## src/rtl/xvga_pkg.sv

```systemverilog
// XVGA 1024x768 @ 60 Hz raster constants and the sync/blank decode shared by the timing generator.
package xvga_pkg;

    localparam int H_ACTIVE = 1024;
    localparam int H_FP     = 24;
    localparam int H_SYNC   = 136;
    localparam int H_BP     = 160;
    localparam int H_TOTAL  = H_ACTIVE + H_FP + H_SYNC + H_BP;   // 1344

    localparam int V_ACTIVE = 768;
    localparam int V_FP     = 3;
    localparam int V_SYNC   = 6;
    localparam int V_BP     = 29;
    localparam int V_TOTAL  = V_ACTIVE + V_FP + V_SYNC + V_BP;   // 806

    localparam logic [10:0] H_BLANK_START = 11'(H_ACTIVE);
    localparam logic [10:0] H_SYNC_START  = 11'(H_ACTIVE + H_FP);
    localparam logic [10:0] H_SYNC_END    = 11'(H_ACTIVE + H_FP + H_SYNC - 1);
    localparam logic [10:0] H_LAST        = 11'(H_TOTAL - 1);

    localparam logic [9:0]  V_BLANK_START = 10'(V_ACTIVE);
    localparam logic [9:0]  V_SYNC_START  = 10'(V_ACTIVE + V_FP);
    localparam logic [9:0]  V_SYNC_END    = 10'(V_ACTIVE + V_FP + V_SYNC - 1);
    localparam logic [9:0]  V_LAST        = 10'(V_TOTAL - 1);

    // Field order fixes the bit layout carried through the delay line.
    typedef struct packed {
        logic hsync;
        logic vsync;
        logic blank;
    } sync_t;

    localparam sync_t SYNC_IDLE = '{hsync: 1'b1, vsync: 1'b1, blank: 1'b1};

    function automatic sync_t decode(input logic [10:0] h, input logic [9:0] v);
        sync_t s;
        s.hsync = !((h >= H_SYNC_START) && (h <= H_SYNC_END));
        s.vsync = !((v >= V_SYNC_START) && (v <= V_SYNC_END));
        s.blank = (h >= H_BLANK_START) || (v >= V_BLANK_START);
        return s;
    endfunction

endpackage

```

## src/rtl/xvga_timing_sync_delay.sv

```systemverilog
// Fixed-depth shift register for the {hsync, vsync, blank} triple; flushes to idle on reset.
module sync_delay
    import xvga_pkg::*;
#(
    parameter int DEPTH = 2
) (
    input  logic       clk,
    input  logic       rst,
    input  logic       en,
    input  logic [2:0] din,
    output logic [2:0] dout
);

    generate
        if (DEPTH == 0) begin : g_bypass
            logic unused_bypass;
            assign unused_bypass = &{1'b0, clk, rst, en};
            assign dout = din;
        end else begin : g_shift
            logic [2:0] stages [DEPTH];

            // NOTE: every stage is reset so the monitor sees idle sync levels, not stale raster state.
            always_ff @(posedge clk or posedge rst) begin
                if (rst) begin
                    for (int i = 0; i < DEPTH; i++) stages[i] <= SYNC_IDLE;
                end else if (en) begin
                    stages[0] <= din;
                    for (int i = 1; i < DEPTH; i++) stages[i] <= stages[i-1];
                end
            end

            assign dout = stages[DEPTH-1];
        end
    endgenerate

endmodule

```

## src/rtl/xvga_timing.sv

```systemverilog
// XVGA raster counter with next-state decoded sync/blank, delayed sync copies and a frame counter.
module xvga_timing
    import xvga_pkg::*;
#(
    parameter int DELAY      = 2,
    parameter int FRAME_BITS = 8
) (
    input  logic                  vclock,
    input  logic                  reset,
    output logic [10:0]           hcount,
    output logic [9:0]            vcount,
    output logic                  hsync,
    output logic                  vsync,
    output logic                  blank,
    output logic                  hsync_d,
    output logic                  vsync_d,
    output logic                  blank_d,
    output logic                  frame_start,
    output logic [FRAME_BITS-1:0] frame_count
);

    logic        running;
    logic [10:0] h_cnt, h_next;
    logic [9:0]  v_cnt, v_next;
    sync_t       sync_q, sync_next, sync_dly;
    logic [2:0]  delayed;

    // The first edge after reset holds (0,0) so frame 0 starts with a visible frame_start.
    // NOTE: every variable gets a default first so no path leaves a latch.
    always_comb begin
        h_next = h_cnt;
        v_next = v_cnt;
        if (running) begin
            if (h_cnt == H_LAST) begin
                h_next = '0;
                v_next = (v_cnt == V_LAST) ? '0 : v_cnt + 10'd1;
            end else begin
                h_next = h_cnt + 11'd1;
            end
        end
        sync_next = decode(h_next, v_next);
    end

    // NOTE: sequential state uses non-blocking assignments so all registers update together.
    always_ff @(posedge vclock or posedge reset) begin
        if (reset) begin
            running     <= 1'b0;
            h_cnt       <= '0;
            v_cnt       <= '0;
            sync_q      <= '{hsync: 1'b1, vsync: 1'b1, blank: 1'b0};
            frame_start <= 1'b0;
            frame_count <= '0;
        end else begin
            running     <= 1'b1;
            h_cnt       <= h_next;
            v_cnt       <= v_next;
            sync_q      <= sync_next;
            frame_start <= (h_next == '0) && (v_next == '0);
            if ((h_next == '0) && (v_next == '0))
                frame_count <= frame_count + FRAME_BITS'(1);
        end
    end

    // Shifting is held off on the hold edge so the first DELAY cycles read idle.
    sync_delay #(.DEPTH(DELAY)) u_sync_delay (
        .clk  (vclock),
        .rst  (reset),
        .en   (running),
        .din  (sync_q),
        .dout (delayed)
    );

    assign sync_dly = sync_t'(delayed);
    assign hcount   = h_cnt;
    assign vcount   = v_cnt;
    assign hsync    = sync_q.hsync;
    assign vsync    = sync_q.vsync;
    assign blank    = sync_q.blank;
    assign hsync_d  = sync_dly.hsync;
    assign vsync_d  = sync_dly.vsync;
    assign blank_d  = sync_dly.blank;

endmodule

```

## config.mk

```make
export PLATFORM = ihp-sg13g2
export DESIGN_NAME = xvga_timing
export DESIGN_NICKNAME = d
export VERILOG_FILES = /design/src/rtl/xvga_pkg.sv /design/src/rtl/xvga_timing_sync_delay.sv /design/src/rtl/xvga_timing.sv
export SDC_FILE = /design/constraint.sdc
export NUM_CORES = 1
export LEC_CHECK = 0
export BUFFER_PORTS_ARGS = -buffer_cell sg13g2_buf_2
export CORE_MARGIN = 30
export CORE_UTILIZATION = 51
export DETAILED_ROUTE_END_ITERATION = 6
export PLACE_DENSITY = 0.74
export SLEW_MARGIN = 15
export SYNTH_ARGS = -nofsm -noshare
export SYNTH_HDL_FRONTEND = slang
export SYNTH_HIERARCHICAL = 1
export SYNTH_SLANG_ARGS = --single-unit
```

## constraint.sdc

```tcl
create_clock -name vclock -period 1.8 [get_ports vclock]
set_clock_uncertainty 0.15 [all_clocks]
set_input_delay 0.09 -clock vclock [delete_from_list [all_inputs] [get_ports vclock]]
set_output_delay 0.09 -clock vclock [all_outputs]
set_load 0.01 [all_outputs]
```

After elaboration in Yosys (flattened, before gate mapping)
Cells that the tools add are included.

storage, ports and cells
  logic and storage cells = 34
  input port bits = 2
  bits in registers = 40

operators by class
  add/sub/neg operators = 3
  equal/unequal tests = 2
  reductions and logical operators = 8
  mux-type cells = 5
  magnitude comparators = 6

operators by type and width
  operator                 number
  $mux W10                 3
  $ge A11 B11 Y1 const B   2
  $mux W11                 2
  $ge A10 B10 Y1 const B   2
  $add A11 B1 Y11 const B  1
  $eq A11 B11 Y1 const B   1
  $le A11 B11 Y1 const B   1
  $logic_not A11 Y1        1
  $add A10 B1 Y10 const B  1
  $eq A10 B10 Y1 const B   1
  $le A10 B10 Y1 const B   1
  $logic_not A10 Y1        1
  $add A8 B1 Y8 const B    1
  $logic_and A1 B1 Y1      3
  $logic_not A1 Y1         2
  $logic_or A1 B1 Y1       1

Logic depth before layout (Yosys ltp)
Gate-level depths: netlist of the first run.

  depth after elaboration = 7
  gate-level depth with buffers = 9
  gate-level depth less buffers = 8

Hierarchy
Netlist of the first run, hierarchy kept.

by module, submodules not included
  module       sequential area each (µm²)  cells an instance  area an instance (µm²)  times used
  xvga_timing  1665.6                      198                3369.2                  1
  sync_delay   293.9                       26                 502.6                   1

Worst setup path after synthesis of the first run
No wires, ideal clock.

  path type = register to register
  start = register running
  end = register frame_count[5]
  arrival = 1651 ps
  cell stages (with the launch flop) = 10
  path slack = -125 ps
  library setup time = 124 ps
  cell sequence = dfrbpq_1 and4_1 buf_8 nand3_1 nor4_2 a21oi_2 a221oi_1 and4_2 nand4_1 xnor2_1

on the way
  word-level cells in the longest chain between the ends = 3
  elaborated cells between the ends (all ways) = 5

ends and longest elaborated chain
  element                                                        line               text
  start, declared                                                xvga_timing.sv:22  logic running;
  start signal, assigned                                         xvga_timing.sv:47  running <= 1'b0;
  start signal, assigned                                         xvga_timing.sv:54  running <= 1'b1;
  $mux W11 / $mux W10 (equally long branches)                    xvga_timing.sv:33  if (running) begin
  $logic_not A11 Y1 / $logic_not A10 Y1 (equally long branches)  xvga_timing.sv:59  if ((h_next == '0) && (v_next == '0))
  $logic_and A1 B1 Y1 (*)                                        xvga_timing.sv:59
  end signal, assigned                                           xvga_timing.sv:60  frame_count <= frame_count + FRAME_BITS'(1);
  end, declared                                                  xvga_timing.sv:19  output logic [FRAME_BITS-1:0] frame_count

Mark *: on every way between the ends. The rest lies on a longest branch, timed or not.
A chain may end at the register's enable or synchronous reset.

Worst setup path in the final report of the first run
  start = register h_cnt[9], in the netlist hcount[9]
  end = register frame_count[5]

on the way
  word-level cells in the longest chain between the ends = 5
  elaborated cells between the ends (all ways) = 9

ends and longest elaborated chain
  element                                                        line                                  text
  start, declared                                                xvga_timing.sv:23                     logic [10:0] h_cnt, h_next;
  start signal, assigned                                         xvga_timing.sv:55                     h_cnt <= h_next;
  $add A11 B1 Y11 / $eq A11 B11 Y1 (equally long branches)       xvga_timing.sv:38, xvga_timing.sv:34
  $mux W11 / $mux W10 (equally long branches)                    xvga_timing.sv:34                     if (h_cnt == H_LAST) begin
  $mux W11 / $mux W10 (equally long branches)                    xvga_timing.sv:33
  $logic_not A11 Y1 / $logic_not A10 Y1 (equally long branches)  xvga_timing.sv:59
  $logic_and A1 B1 Y1 (*)                                        xvga_timing.sv:59

Marks and branches as above.

==> results of run 1 <==
sequential cells by signal, indices dropped and copies added, names as in the netlist:
name / count
frame_count: 8
vcount: 10
hsync: 1
u_sync_delay/dout: 3
hcount: 11
running: 1
vsync: 1
blank: 1
u_sync_delay/g_shift.stages: 3
frame_start: 1
how the worst min path moves through the flow:
stage	endpoint	slack [ns]
2_1_floorplan	frame_start	0.11
3_3_place_gp	u_sync_delay/g_shift.stages[3]	0.11
3_5_place_dp	u_sync_delay/g_shift.stages[3]	0.11
4_1_cts	u_sync_delay/dout[0]	0.04
5_1_grt	u_sync_delay/dout[0]	0.04
6_report	u_sync_delay/dout[0]	0.05
worst max-delay path, cell delays in order, from the launching register on:
cell	delay [ns]
dfrbpq_1	0.19
nor3_2	0.15
nand3_1	0.13
buf_2	0.13
nor4_2	0.12
nand2_1	0.09
a221oi_1	0.21
and4_2	0.25
nand4_1	0.14
xnor2_1	0.12
power by group:
| group | switching (W) | total [W] | internal [W] |
|---|---|---|---|
| logic | 0.000212 | 0.000389 | 0.000178 |
| registers | 0.0000663 | 0.00143 | 0.00137 |
| clock network | 0.000211 | 0.000438 | 0.000227 |
| total | 0.000489 | 0.00226 | 0.00177 |
area by class of cell:
type | count | area share
Inverter | 16 | 0.01842
Clock buffer | 16 | 0.03837
Multi-Input combinational cell | 158 | 0.3634
Sequential cell | 40 | 0.4156
Tie cell | 1 | 0.001535
Timing Repair Buffer | 95 | 0.1627
layer usage:
metal,vias up,routed length [um]
Metal1,987,-
Metal2,808,3898
Metal3,33,3293
Metal4,0,178
Metal5,-,0
kinds of logic (layout without fill, tap and decap cells):
kind of cell	after synthesis	count (layout)
other cells	1	1
simple gates	99	99
compound gates	31	31
flops	40	40
buf+inv	25	127
mux	2	2
xor+xnor	26	26
per-stage QoR:
stage / utilization / hold WS [ns] / power, W / cell area, sq um / worst slack, ns
final: 0.6544 / 0.05141 / 0.002260 / 4728 / -0.005699
after global routing: 0.6544 / 0.03768 / 0.002365 / 4728 / -0.1428
after CTS: 0.6399 / 0.04145 / 0.002268 / 4623 / 0.002159
after detailed placement: 0.6128 / 0.1122 / 0.001829 / 4427 / -0.03735
after global placement: 0.6128 / 0.1059 / 0.001820 / 4427 / 0.02309
after floorplan: - / 0.1073 / 0.001657 / 3877 / 0.0003055
repair_timing:
action | in CTS | in global routing
pin swaps | 1 | 10
gates resized for setup | 2 | 6
setup buffers | 1 | 11
setup endpoints to repair | 3 | 8
synthesized netlist by cell type, drive strengths merged, types with 2 or more instances:
cell | instances | share of area
and4 | 3 | 0.012
and2 | 6 | 0.014
and3 | 5 | 0.016
nand2 | 25 | 0.047
nor3 | 7 | 0.020
or4 | 2 | 0.0075
inv | 16 | 0.022
dfrbpq | 40 | 0.51
buf | 9 | 0.035
nand2b | 6 | 0.014
or2 | 3 | 0.0070
o21ai | 14 | 0.033
a21oi | 9 | 0.025
xor2 | 10 | 0.037
nor2 | 17 | 0.035
a22oi | 3 | 0.0084
nand3 | 11 | 0.026
a21o | 3 | 0.0098
nor4 | 5 | 0.020
nand4 | 7 | 0.020
a221oi | 2 | 0.0075
mux2 | 2 | 0.0098
xnor2 | 16 | 0.060
==> impl_metrics.yaml, run 1 <==
pwr:
  ir_worst_vdd_uv: 4701
  leakage_nw: 179.0
  cellPowerDensity_nw_per_um2: 477.9
cells_and_area:
  layoutNonFillerInstCount: 326
  final_common_cell: "buf_1"
  multi_input_area_sq_um: 1718
  antenna_cells: 0
  syn_to_final_growth_pct: 22.12
  fillers: 374
  area.sequential_sq_um: 1965
  final_cell_mix: "buf_1, buf_2, dfrbpq_1"
  nets: 323
  drive_above_1_share: 0.2301
cts:
  path_clk_slew_ns: 0.05
  clock_path_buffers: 2
  cts-root-buf: "buf_4"
  insertion_delay_ns: 0.22
  cts_buffers: 9
  ctsHtreeMaxLevel: 3
  clkSinkCount: 40
  cts_tree: "built"
  cts-hold-fix-buffers: 0
logic_synthesis:
  synth_cell_types: 34
  synth_nets: 226
  yosys.area_share.simple: 0.2432
  synth_warnings: 4
  synth_xor_area_frac: 0.09747
  synth_comb_area_leader: "simple AND/OR/NAND/NOR gates"
  netlist_area_sq_um: 3872
  synth_compound_area_frac: 0.08385
  yosys-mux-area-fraction: 0.009841
  syn_avg_cell_area_sq_um: 17.29
  synth-main-ff-cell: "dfrbpq_1"
  synth_cells: 224
  ys_seq_area_frac: 0.5061
  synth_seq_cells: 40
sta:
  tns_ns: -0.006945
  drv_fanout: 0
  worstMarginPinSlew_ns: 0.2376
  post-route-period-util: 1.003
  final_hold_viol_count: 0
  finalSetupViolCount: 2
  slew_headroom: 0.9052
  rsz0062_at_grt: "yes"
  fin_ws_ns: -0.005699
  maxSlewViolCount: 0
  fin_crit_ns: 1.806
  max_freq_mhz: 553.8
global_routing:
  grt_pass1_vias: 1849
  grt_max_degree: 9
  top_usage_layer: "Metal2"
  grt_use_metal3: 0.07635
  grt_antenna_before_repair: 0
  grt_first_pass_wirelength_um: 11260
  grt_remaining_overflow: 0
  grtUsageTotal: 0.04593
  use_metal2: 0.1111
  grt.metal4_usage: 0
critical_path:
  cp_max_fo: 6
  reg2reg_to: "frame_count[5]"
  worst_r2r_path_depth: 9
  path_class: "register to register"
  start_kind: "register"
  reg2reg_from: "hcount[9]"
  endpoint: "frame_count[5]"
  cp_data_required_time_ns: 1.75
  worstSetupEndpointType: "register"
  crit_arrival_ns: 1.76
  startpoint: "hcount[9]"
  rrSetupSlack_ns: -0.006
placement:
  port-buffer-count: 37
  routabilityCongestion: 0.5112
  dp.final_hpwl_um: 5717
  place_inst: 299
floorplan:
  fp.coreArea_sq_um: 7225
  initial_utilization: 0.5359
  fp.dieH_um: 147.1
  tap_cells: 0
  rows: 22
  dieArea_sq_um: 21650
  die-width_um: 147.1
  ioPinCount: 38
outcome:
  outcome: "finished with violations"
  violations: "setup timing"
worst_hold_path:
  min_path_type: "primary input to async pin"
routing:
  wl_per_cell_um: 22.61
  drt_iter0_drc: 119
  antenna_left: 0
  routed-via-count: 1828
  drcViolationCount: 0
  wl_um: 7371
  viasPerCell: 5.607
  dr.pass1.iters: 4
flow_run:
  timing.max_cap.violations: 0
(Power assumes the default switching activity.)
==> inputs of run 2 (changes only) <==
SETUP_SLACK_MARGIN = 0.15   (was default)
clock period = 1.6 ns   (was 1.8 ns; I/O delays follow)
==> impl_metrics.yaml, run 2 (synthesis gave the netlist of run 1 again) <==
critical_path:
  start_kind: "register"
  worstSetupEndpointType: "register"
  cp_max_fo: 6
  cp_data_required_time_ns: 1.56
  critPathMostFrequentCell: "nand4_1"
  worstPathCellList: "buf_1 -> nand4_1 -> or2_1 -> o21ai_1 -> nand2_1 -> a221oi_1 -> and4_2 -> nand4_1 -> xnor2_1"
  max_stage_delay_ns: 0.24
  path_class: "register to register"
  crit_arrival_ns: 1.71
  crit_slowest_cell: "and4_2"
pwr:
  p_sw_w: 0.0005628
  cellPowerDensity_nw_per_um2: 512.0
  p_clk_frac: 0.188
  switching_share: 0.2167
  internal_power_w: 0.002033
  pwr-share-comb: 0.186
  seq_power_share: 0.626
  ir_worst_vdd_uv: 8916
  leakage_nw: 160.4
floorplan:
  ioPinCount: 38
  die-width_um: 147.1
  initial_utilization: 0.5359
  dieArea_sq_um: 21650
  tap_cells: 0
  fp.dieH_um: 147.1
  rows: 22
  fp.coreArea_sq_um: 7225
global_routing:
  grt_remaining_overflow: 0
  grt_max_degree: 9
  grt_first_pass_wirelength_um: 12540
  grt_antenna_before_repair: 0
  grtUsageTotal: 0.05091
  grt_pass1_vias: 2064
sta:
  slew_headroom: 0.8904
  final_hold_viol_count: 0
  drv_fanout: 0
  fin_ws_ns: -0.1431
  finalSetupViolCount: 10
  max_freq_mhz: 573.7
  maxSlewViolCount: 0
  worstMarginPinSlew_ns: 0.2749
  rsz0062_at_grt: "yes"
  fin_crit_ns: 1.743
  post-route-period-util: 1.089
  finalHoldWorstSlack_ns: 0.03703
routing:
  dr.pass1.iters: 4
  drt_iter0_drc: 132
  routed-via-count: 1985
  viasPerCell: 5.483
  wl_um: 7913
  wl_per_cell_um: 21.86
  antenna_left: 0
  drcViolationCount: 0
flow_run:
  timing.max_cap.violations: 0
cells_and_area:
  multi_input_area_sq_um: 1735
  final_common_cell: "buf_1"
  largest_register_ffs: 11
  final_cell_mix: "buf_1, buf_2, dfrbpq_1"
  syn_to_final_growth_pct: 30.97
  fillers: 369
  final_area_sq_um: 5071
  drive_above_1_share: 0.2569
  area.sequential_sq_um: 1969
  antenna_cells: 0
  nets: 359
placement:
  port-buffer-count: 37
  routabilityCongestion: 0.5154
  dp.final_hpwl_um: 6070
  dpl_cell_area_sq_um: 4690
worst_hold_path:
  min_path_type: "primary input to async pin"
cts:
  cts-root-buf: "buf_4"
  insertion_delay_ns: 0.23
  cts-hold-fix-buffers: 0
  clkSinkCount: 40
  clock_path_buffers: 2
  cts_tree: "built"
  cts_buffers: 9
  path_clk_slew_ns: 0.04
  ctsHtreeMaxLevel: 3
outcome:
  outcome: "finished with violations"
  violations: "setup timing"
==> run 2: cell count changes in the layout (fill, tap and decap cells not counted), moves of 2 or more <==
cell and delta:
nor2_1 -2, dfrbpq_1 -2, nand2_2 +3, nor2_2 +2, buf_2 +8, buf_1 +24
nand2_1 -3, dfrbpq_2 +2, buf_8 +2, buf_4 +2
==> run 2: power by group through the flow <==
stage                     Combinational (W)  Sequential, W  Clock (W)
after global routing               0.000540        0.00164   0.000542
after floorplan                    0.000190        0.00168          0
after CTS                          0.000487        0.00162   0.000501
after detailed placement           0.000469        0.00164          0
after global placement             0.000459        0.00163          0
final                              0.000484        0.00162   0.000488
==> run 2: metal layers <==
| metal | GRT usage | wire length (um) |
|---|---|---|
| Metal2 | 0.1274 | 4257 |
| Metal5 | 0 | 3 |
| Metal3 | 0.08137 | 3411 |
| Metal4 | 0 | 240 |
==> run 2: worst paths after layout <==
kind	from	end	slack (ns)	cells after the start
max in group asynchronous	reset	vcount[0]	0.85	4
hold / removal	reset	u_sync_delay/dout[0]	0.04	2
min in group vclock	blank	u_sync_delay/g_shift.stages[3]	0.13	1
hold reg to reg	blank	u_sync_delay/g_shift.stages[3]	0.13	1
setup / recovery	vcount[4]	frame_count[5]	-0.14	9
setup reg to reg	vcount[4]	frame_count[5]	-0.14	9
==> run 2: cell type report <==
type	count	area share
clock buffers	16	0.03578
inverters	16	0.01717
multi-input cells	158	0.3420
flip-flops and latches	40	0.3882
tie cells	1	0.001431
repair buffers	131	0.2154
==> run 2: repair_timing <==
item                       CTS  global route
cloned                       0             0
pin swaps                   11            11
resized for setup           12             5
setup endpoints to repair   17            18
setup buffers               14             4
==> run 2: metrics by stage <==
step | worst slack, ns | util | instances | TNS (ns) | total power (W)
after floorplan | -0.1612 | - | 224 | -0.7544 | 0.001868
after global placement | -0.1069 | 0.6492 | 328 | -0.7732 | 0.002092
after detailed placement | -0.1475 | 0.6492 | 328 | -0.9746 | 0.002106
after CTS | -0.1158 | 0.6946 | 358 | -0.8063 | 0.002611
after global routing | -0.2419 | 0.7019 | 362 | -2.150 | 0.002718
final | -0.1431 | 0.7019 | 362 | -1.079 | 0.002596
==> run 2: worst max-delay path, delay by kind of cell, from the launching register on <==
| family | cells | cell delay (ns) |
|---|---|---|
| AND/OR/NAND/NOR | 5 | 0.74 |
| AO/OA/AOI/OAI | 2 | 0.29 |
| flip-flops | 1 | 0.19 |
| buffers and inverters | 1 | 0.15 |
| XOR/XNOR | 1 | 0.11 |
